**src/rtl/execute_stage_if.sv**
```systemverilog
// Handshake and data bundle between the decode stage, execute_stage and write-back.
// Both sides use valid/ready: a transfer happens on a rising edge where valid and ready
// are both 1; the sender holds its payload stable while valid=1 and ready=0.
interface execute_stage_if #(
  parameter int data_width    = 16,
  parameter int address_width = 3
);
  logic                     in_valid;
  logic                     in_ready;
  logic [3:0]               in_op;
  logic [data_width-1:0]    in_a;
  logic [data_width-1:0]    in_b;
  logic [data_width-1:0]    in_imm;
  logic                     in_use_imm;
  logic [address_width-1:0] in_dest;
  logic                     in_wb;
  logic                     flush;
  logic                     out_valid;
  logic                     out_ready;
  logic [data_width-1:0]    out_result;
  logic [address_width-1:0] out_dest;
  logic                     out_wb;
  logic [2:0]               flags;
  logic                     busy;
  logic                     dbg_state;

  modport master (
    output in_valid, in_op, in_a, in_b, in_imm, in_use_imm, in_dest, in_wb, flush, out_ready,
    input  in_ready, out_valid, out_result, out_dest, out_wb, flags, busy, dbg_state
  );

  modport slave (
    input  in_valid, in_op, in_a, in_b, in_imm, in_use_imm, in_dest, in_wb, flush, out_ready,
    output in_ready, out_valid, out_result, out_dest, out_wb, flags, busy, dbg_state
  );
endinterface

```
**src/rtl/execute_stage.sv**
```systemverilog
// Execute stage: single-cycle ALU ops plus an iterative shift-add multiplier, with a
// registered result/flags interface and a flush that kills in-flight and pending work.
module execute_stage #(
  parameter int data_width    = 16,
  parameter int address_width = 3
) (
  input logic              clk,
  input logic              rst_n,
  execute_stage_if.slave   bus
);

  localparam logic [3:0] OP_MOV  = 4'd1;
  localparam logic [3:0] OP_ADD  = 4'd2;
  localparam logic [3:0] OP_SUB  = 4'd3;
  localparam logic [3:0] OP_AND  = 4'd4;
  localparam logic [3:0] OP_OR   = 4'd5;
  localparam logic [3:0] OP_NOT  = 4'd6;
  localparam logic [3:0] OP_INC  = 4'd7;
  localparam logic [3:0] OP_DEC  = 4'd8;
  localparam logic [3:0] OP_SHL  = 4'd9;
  localparam logic [3:0] OP_SHR  = 4'd10;
  localparam logic [3:0] OP_MUL  = 4'd11;
  localparam logic [3:0] OP_SETC = 4'd12;
  localparam logic [3:0] OP_CLRC = 4'd13;

  typedef enum logic {S_IDLE = 1'b0, S_MUL = 1'b1} state_t;

  state_t                   state, state_next;
  logic [4:0]               cnt;
  logic [data_width-1:0]    mul_acc, mul_mcand, mul_mplier, mul_sum;
  logic [address_width-1:0] mul_dest;
  logic                     mul_wb;
  logic                     mul_done;

  logic                     out_valid_q;
  logic [data_width-1:0]    out_result_q;
  logic [address_width-1:0] out_dest_q;
  logic                     out_wb_q;
  logic                     flag_c, flag_n, flag_z;

  logic                     accept;
  logic [data_width-1:0]    op_b;
  logic [3:0]               shamt;
  logic [data_width-1:0]    alu_result;
  logic                     alu_c, alu_c_upd, alu_zn_upd, alu_wb_ok;

  assign op_b     = bus.in_use_imm ? bus.in_imm : bus.in_b;
  assign shamt    = op_b[3:0];
  assign accept   = bus.in_valid && bus.in_ready && !bus.flush;
  // One multiplier bit is consumed per edge; the last bit lands on the 16th edge.
  assign mul_sum  = mul_acc + (mul_mplier[0] ? mul_mcand : '0);
  assign mul_done = (state == S_MUL) && (cnt == 5'(data_width - 1));

  assign bus.in_ready   = rst_n && (state == S_IDLE) && (!out_valid_q || bus.out_ready);
  assign bus.out_valid  = out_valid_q;
  assign bus.out_result = out_result_q;
  assign bus.out_dest   = out_dest_q;
  assign bus.out_wb     = out_wb_q;
  assign bus.flags      = {flag_c, flag_n, flag_z};
  assign bus.busy       = (state == S_MUL);
  assign bus.dbg_state  = state;

  always_ff @(posedge clk or negedge rst_n) begin
    if (!rst_n) state <= S_IDLE;
    else        state <= state_next;
  end

  always_comb begin
    state_next = state;
    case (state)
      S_IDLE:  if (accept && bus.in_op == OP_MUL) state_next = S_MUL;
      S_MUL:   if (mul_done) state_next = S_IDLE;
      default: state_next = S_IDLE;
    endcase
    if (bus.flush) state_next = S_IDLE;
  end

  // Single-cycle ALU; carry is produced by widening the operands by one bit.
  always_comb begin
    alu_result = '0;
    alu_c      = flag_c;
    alu_c_upd  = 1'b0;
    alu_zn_upd = 1'b1;
    alu_wb_ok  = 1'b1;
    case (bus.in_op)
      OP_MOV: alu_result = op_b;
      OP_ADD: begin
        {alu_c, alu_result} = {1'b0, bus.in_a} + {1'b0, op_b};
        alu_c_upd = 1'b1;
      end
      OP_SUB: begin
        alu_result = bus.in_a - op_b;
        alu_c      = (bus.in_a < op_b);
        alu_c_upd  = 1'b1;
      end
      OP_AND: alu_result = bus.in_a & op_b;
      OP_OR:  alu_result = bus.in_a | op_b;
      OP_NOT: alu_result = ~bus.in_a;
      OP_INC: begin
        {alu_c, alu_result} = {1'b0, bus.in_a} + (data_width + 1)'(1);
        alu_c_upd = 1'b1;
      end
      OP_DEC: begin
        alu_result = bus.in_a - data_width'(1);
        alu_c      = (bus.in_a == '0);
        alu_c_upd  = 1'b1;
      end
      OP_SHL: begin
        {alu_c, alu_result} = {1'b0, bus.in_a} << shamt;
        alu_c_upd = (shamt != 4'd0);
      end
      OP_SHR: begin
        {alu_result, alu_c} = {bus.in_a, 1'b0} >> shamt;
        alu_c_upd = (shamt != 4'd0);
      end
      OP_SETC: begin
        alu_c     = 1'b1;
        alu_c_upd = 1'b1;
        alu_wb_ok = 1'b0;
      end
      OP_CLRC: begin
        alu_c     = 1'b0;
        alu_c_upd = 1'b1;
        alu_wb_ok = 1'b0;
      end
      default: begin
        alu_zn_upd = 1'b0;
        alu_wb_ok  = 1'b0;
      end
    endcase
  end

  always_ff @(posedge clk or negedge rst_n) begin
    if (!rst_n) begin
      cnt          <= '0;
      mul_acc      <= '0;
      mul_mcand    <= '0;
      mul_mplier   <= '0;
      mul_dest     <= '0;
      mul_wb       <= 1'b0;
      out_valid_q  <= 1'b0;
      out_result_q <= '0;
      out_dest_q   <= '0;
      out_wb_q     <= 1'b0;
      flag_c       <= 1'b0;
      flag_n       <= 1'b0;
      flag_z       <= 1'b0;
    end else if (bus.flush) begin
      out_valid_q <= 1'b0;
      cnt         <= '0;
    end else begin
      if (bus.out_ready) out_valid_q <= 1'b0;
      if (state == S_MUL) begin
        mul_acc    <= mul_sum;
        mul_mcand  <= mul_mcand << 1;
        mul_mplier <= mul_mplier >> 1;
        cnt        <= cnt + 5'd1;
        if (mul_done) begin
          cnt          <= '0;
          out_valid_q  <= 1'b1;
          out_result_q <= mul_sum;
          out_dest_q   <= mul_dest;
          out_wb_q     <= mul_wb;
          flag_z       <= (mul_sum == '0);
          flag_n       <= mul_sum[data_width-1];
        end
      end else if (accept) begin
        if (bus.in_op == OP_MUL) begin
          cnt        <= '0;
          mul_acc    <= '0;
          mul_mcand  <= bus.in_a;
          mul_mplier <= op_b;
          mul_dest   <= bus.in_dest;
          mul_wb     <= bus.in_wb;
        end else begin
          out_valid_q  <= 1'b1;
          out_result_q <= alu_result;
          out_dest_q   <= bus.in_dest;
          out_wb_q     <= bus.in_wb && alu_wb_ok;
          if (alu_zn_upd) begin
            flag_z <= (alu_result == '0);
            flag_n <= alu_result[data_width-1];
          end
          if (alu_c_upd) flag_c <= alu_c;
        end
      end
    end
  end

endmodule

```
**src/flat_wrapper.sv**
```systemverilog
// flat-port wrapper written by rule: the top's interface ports become plain ports
module execute_stage_flat 
#(
  parameter int data_width    = 16,
  parameter int address_width = 3
)
  (clk, rst_n, bus_in_valid, bus_in_op, bus_in_a, bus_in_b, bus_in_imm, bus_in_use_imm, bus_in_dest, bus_in_wb, bus_flush, bus_out_ready, bus_in_ready, bus_out_valid, bus_out_result, bus_out_dest, bus_out_wb, bus_flags, bus_busy, bus_dbg_state);
  execute_stage_if #(.data_width(data_width), .address_width(address_width)) bus_i ();
  input logic clk;
  input logic rst_n;
  input wire logic [$bits(bus_i.in_valid)-1:0] bus_in_valid;
  input wire logic [$bits(bus_i.in_op)-1:0] bus_in_op;
  input wire logic [$bits(bus_i.in_a)-1:0] bus_in_a;
  input wire logic [$bits(bus_i.in_b)-1:0] bus_in_b;
  input wire logic [$bits(bus_i.in_imm)-1:0] bus_in_imm;
  input wire logic [$bits(bus_i.in_use_imm)-1:0] bus_in_use_imm;
  input wire logic [$bits(bus_i.in_dest)-1:0] bus_in_dest;
  input wire logic [$bits(bus_i.in_wb)-1:0] bus_in_wb;
  input wire logic [$bits(bus_i.flush)-1:0] bus_flush;
  input wire logic [$bits(bus_i.out_ready)-1:0] bus_out_ready;
  output wire logic [$bits(bus_i.in_ready)-1:0] bus_in_ready;
  output wire logic [$bits(bus_i.out_valid)-1:0] bus_out_valid;
  output wire logic [$bits(bus_i.out_result)-1:0] bus_out_result;
  output wire logic [$bits(bus_i.out_dest)-1:0] bus_out_dest;
  output wire logic [$bits(bus_i.out_wb)-1:0] bus_out_wb;
  output wire logic [$bits(bus_i.flags)-1:0] bus_flags;
  output wire logic [$bits(bus_i.busy)-1:0] bus_busy;
  output wire logic [$bits(bus_i.dbg_state)-1:0] bus_dbg_state;
  assign bus_i.in_valid = bus_in_valid;
  assign bus_i.in_op = bus_in_op;
  assign bus_i.in_a = bus_in_a;
  assign bus_i.in_b = bus_in_b;
  assign bus_i.in_imm = bus_in_imm;
  assign bus_i.in_use_imm = bus_in_use_imm;
  assign bus_i.in_dest = bus_in_dest;
  assign bus_i.in_wb = bus_in_wb;
  assign bus_i.flush = bus_flush;
  assign bus_i.out_ready = bus_out_ready;
  assign bus_in_ready = bus_i.in_ready;
  assign bus_out_valid = bus_i.out_valid;
  assign bus_out_result = bus_i.out_result;
  assign bus_out_dest = bus_i.out_dest;
  assign bus_out_wb = bus_i.out_wb;
  assign bus_flags = bus_i.flags;
  assign bus_busy = bus_i.busy;
  assign bus_dbg_state = bus_i.dbg_state;
  execute_stage #(.data_width(data_width), .address_width(address_width)) u_core (.clk(clk), .rst_n(rst_n), .bus(bus_i));
endmodule
```
**config.mk**
```make
export PLATFORM = ihp-sg13g2
export DESIGN_NAME = execute_stage_flat
export DESIGN_NICKNAME = d
export VERILOG_FILES = /design/src/rtl/execute_stage_if.sv /design/src/rtl/execute_stage.sv /design/src/flat_wrapper.sv
export SDC_FILE = /design/constraint.sdc
export NUM_CORES = 1
export LEC_CHECK = 0
export ABC_AREA = 1
export BUFFER_PORTS_ARGS = -buffer_cell sg13g2_buf_4
export CAP_MARGIN = 20
export CORE_MARGIN = 20
export CORE_UTILIZATION = 50
export CTS_CLUSTER_SIZE = 4
export DETAILED_ROUTE_END_ITERATION = 7
export GPL_TIMING_DRIVEN = 0
export PLACE_DENSITY_LB_ADDON = 0.2
export SLEW_MARGIN = 20
export SYNTH_ARGS = -nofsm -noshare
export SYNTH_HDL_FRONTEND = slang
export SYNTH_SLANG_ARGS = --single-unit
```
**constraint.sdc**
```tcl
create_clock -name clk -period 3.2 [get_ports clk]
set_input_delay 0.64 -clock clk [delete_from_list [all_inputs] [get_ports clk]]
set_output_delay 0.64 -clock clk [all_outputs]
set_load 0.02 [all_outputs]
```
==> flow_metrics.env <==
export IMPL_status="finished with violations"
export IMPL_violations="fanout limit"
export IMPL_dpl_cell_area_um2=17400
export IMPL_die_area_um2=47400
export IMPL_ys_seq_area_share_pct=25.4
export IMPL_max_slew_margin_pct=83.3
export IMPL_r2r_start="u_core.mul_mplier[0]$_DFFE_PN0P_"
export IMPL_io_buffers=75
export IMPL_core_area_um2=30800
export IMPL_synth_net_count=1484
export IMPL_fin_nets=1687
export IMPL_die_w_um=218
export IMPL_drive_gt1_share_pct=16.5
export IMPL_cp_required_ns=3.38
export IMPL_fanout_violations=1
export IMPL_cp_arrival_ns=3.28
export IMPL_overflow=0
export IMPL_ys_ff_latch=82
export IMPL_cts_sinks=82
export IMPL_synthTopCellsByCount="268 x nand2_1, 209 x nor2_1, 146 x inv_1"
export IMPL_post_route_min_period_ns=3.10
export IMPL_cts_buffers=17
export IMPL_hold_slack_ns=0.276
export IMPL_path_clk_slew_ns=0.03
export IMPL_clock_skew_ns=0.00558
export IMPL_routed_wl_um=45100
export IMPL_nFillCells=1831
export IMPL_multiInputGateArea_um2=9880
export IMPL_syn_area_per_cell_um2=11.1
export IMPL_drc=0
export IMPL_fin_area_um2=18700
export IMPL_grt_pass1_vias=9993
export IMPL_fin_crit_sh_pct=96.8
export IMPL_ys_types=34
export IMPL_hold_viol=0
export IMPL_synth_top_area_cell="dfrbpq_1"
export IMPL_ir_worst_vdd_mv=4.81
export IMPL_drtIter0Drc=866
export IMPL_startpoint_type="primary input"
export IMPL_worstHoldPathCells=2
export IMPL_dp_hpwl_um=37400
export IMPL_nWellTaps=0
export IMPL_cp_slowest_cell="nand3_1"
export IMPL_hold_path_end="u_core.cnt[4]$_DFFE_PN0P_"
export IMPL_rr_endpoint="u_core.bus.out_result[15]$_DFFE_PN0P_"
export IMPL_hold_start="u_core.cnt[4]$_DFFE_PN0P_"
export IMPL_tightest_slew_ns=0.420
export IMPL_h_tree_depth=4
export IMPL_setup_viol=0
export IMPL_first_pass_iters=5
export IMPL_syn2layout_area_growth_pct=18.3
export IMPL_clk_latency_ns=0.30
export IMPL_cts_buffer_depth=2
export IMPL_wl_per_cell_um=27.5
export IMPL_track_usage_pct=12.5
export IMPL_viasPerCell=6.34
export IMPL_synth_area_leaders="dfrbpq_1 25%, nand2_1 12%, nor2_1 9.6%"
export IMPL_cts_tree="done"
export IMPL_synth_area_um2=15800
export IMPL_power_density_nw_per_um2=211
export IMPL_seq_area_um2=4020
export IMPL_synth_top_area_share_pct=25.4
export IMPL_cts_root_buf="buf_8"
export IMPL_rows=46
export IMPL_synth_flop_cell="dfrbpq_1"
export IMPL_worst_setup_path_type="in -> reg"
export IMPL_max_freq_mhz=323
export IMPL_antenna_found_initial=0
export IMPL_antenna_cells=0
export IMPL_slowest_delay_ns=0.18
export IMPL_yosys_warnings=1
export IMPL_synth_cells=1422
export IMPL_cap_violations=0
export IMPL_cpMostUsedCell="buf_1"
export IMPL_reg2reg_setup_slack_ns=0.64
export IMPL_yosysMostFrequentCell="nand2_1"
export IMPL_via_count=10400
export IMPL_grt_max_degree=17
export IMPL_grt_pass1_wl_um=68300
export IMPL_slew_viol_final=0
export IMPL_fp_dieH_um=218
export IMPL_gp_congestion=0.565
export IMPL_cp_end_kind="flop"
export IMPL_initial_core_util_pct=51.3
export IMPL_rr_worst_depth=28
export IMPL_cts_hold_buf=0
export IMPL_antenna_left=0
export IMPL_path_max_fanout=8
export IMPL_io_pins=89
export IMPL_hold_path_class="reg -> reg"
export IMPL_leakagePower_nw=849
[worst max-delay path: cells and delay by family]
kind | cells | cell delay [ns]
AO/OA/AOI/OAI | 4 | 0.34
AND/OR/NAND/NOR | 7 | 0.58
buffers and inverters | 23 | 1.70
[cell type report]
cell class                 instances  share of cell area [%]
timing repair buffer             184                    10.5
sequential                        82                    21.5
clock inverter                    14                   0.408
clock buffer                      17                    4.01
inverter                         171                    5.36
multi-input combinational       1096                    52.9
buffer                            73                    5.34
[state kept, by name, indices dropped and copies added, names as in the netlist]
| signal | flops |
|---|---|
| u_core.mul_acc | 16 |
| u_core.bus.out_wb | 1 |
| u_core.flag_z | 1 |
| u_core.mul_dest | 3 |
| u_core.bus.busy | 1 |
| u_core.cnt | 5 |
| u_core.mul_mcand | 16 |
| u_core.bus.out_valid | 1 |
| u_core.flag_c | 1 |
| u_core.bus.out_result | 16 |
| u_core.bus.out_dest | 3 |
| u_core.mul_wb | 1 |
| u_core.flag_n | 1 |
| u_core.mul_mplier | 16 |
[cell usage in the layout (no fill, tap or decap)]
cell      instances
nand2_1         262
nor2_2           33
xor2_1            6
nand2b_2          2
a22oi_1          18
xnor2_1          11
nand4_1          12
dfrbpq_1         82
buf_2            15
inv_2            20
inv_4             4
nor3_1           32
nor2b_1          20
mux2_1           24
o21ai_1         140
a221oi_1         13
nand3_1          82
nor4_2            1
buf_16           17
and2_1            5
nand2_2          50
nor3_2            5
buf_8            23
nand3b_1          3
inv_1           160
inv_8             1
a21oi_2           8
nor4_1            9
buf_4            91
buf_1           128
a21o_1           13
and3_1            5
nand2b_1         16
nor2_1          202
a21oi_1         124
[per-stage QoR]
stage               power [mW]  std cells  setup WS [ns]  utilization (%)  setup TNS [ns]
floorplan                 2.42       1422          0.686                -               0
global placement          2.73       1497         0.0496             54.8               0
detailed placement        2.78       1575         -0.719             56.6           -2.48
CTS                       3.91       1617        0.00324             59.7               0
global route              4.12       1637        -0.0276             60.6         -0.0546
finish                    3.94       1637          0.103             60.6               0
[metal layers]
| metal | wire (um) | part of all wire [%] | track usage, % | vias up |
|---|---|---|---|---|
| Metal2 | 20200 | 45 | 28.6 | 4764 |
| Metal1 | - | - | - | 5123 |
| Metal3 | 21800 | 48 | 21.7 | 476 |
| Metal5 | 144 | 0.32 | 0.0364 | - |
| Metal4 | 2940 | 6.5 | 0.527 | 21 |
[worst max-delay path by stage]
| stage | start | to | depth (start not counted) |
|---|---|---|---|
| final | bus_in_use_imm | u_core.bus.out_result[5]$_DFFE_PN0P_ | 34 |
| after global routing | bus_in_use_imm | u_core.bus.out_result[1]$_DFFE_PN0P_ | 33 |
| after CTS | bus_in_use_imm | u_core.flag_z$_DFFE_PN0P_ | 30 |
| after detailed placement | bus_in_use_imm | u_core.flag_z$_DFFE_PN0P_ | 32 |
| after global placement | bus_in_imm[3] | u_core.flag_z$_DFFE_PN0P_ | 25 |
| after floorplan | bus_in_use_imm | u_core.flag_z$_DFFE_PN0P_ | 27 |
[power breakdown]
part / total [mW] / internal [mW] / switching (mW)
sequential: 1.76 / 1.67 / 0.0888
clock: 1.11 / 0.761 / 0.352
combinational: 1.07 / 0.443 / 0.625
[cells by family after synthesis]
group / Yosys count / synth area share [%]
muxes: 24 / 2.76
AOI/OAI and AO/OA: 316 / 19.2
DFF: 82 / 25.4
xor gates and xnor gates: 17 / 1.56
and+or+nand+nor: 739 / 38.3
buffers and inverters: 244 / 12.7
[repair_timing]
action / 4_1_cts / 5_1_grt
endpoints found under the setup margin: 2 / 2
setup buffers: 11 / 20
pin swaps: 2 / 8
resized for setup: 11 / 31
Power figures use the tool's default switching activity.
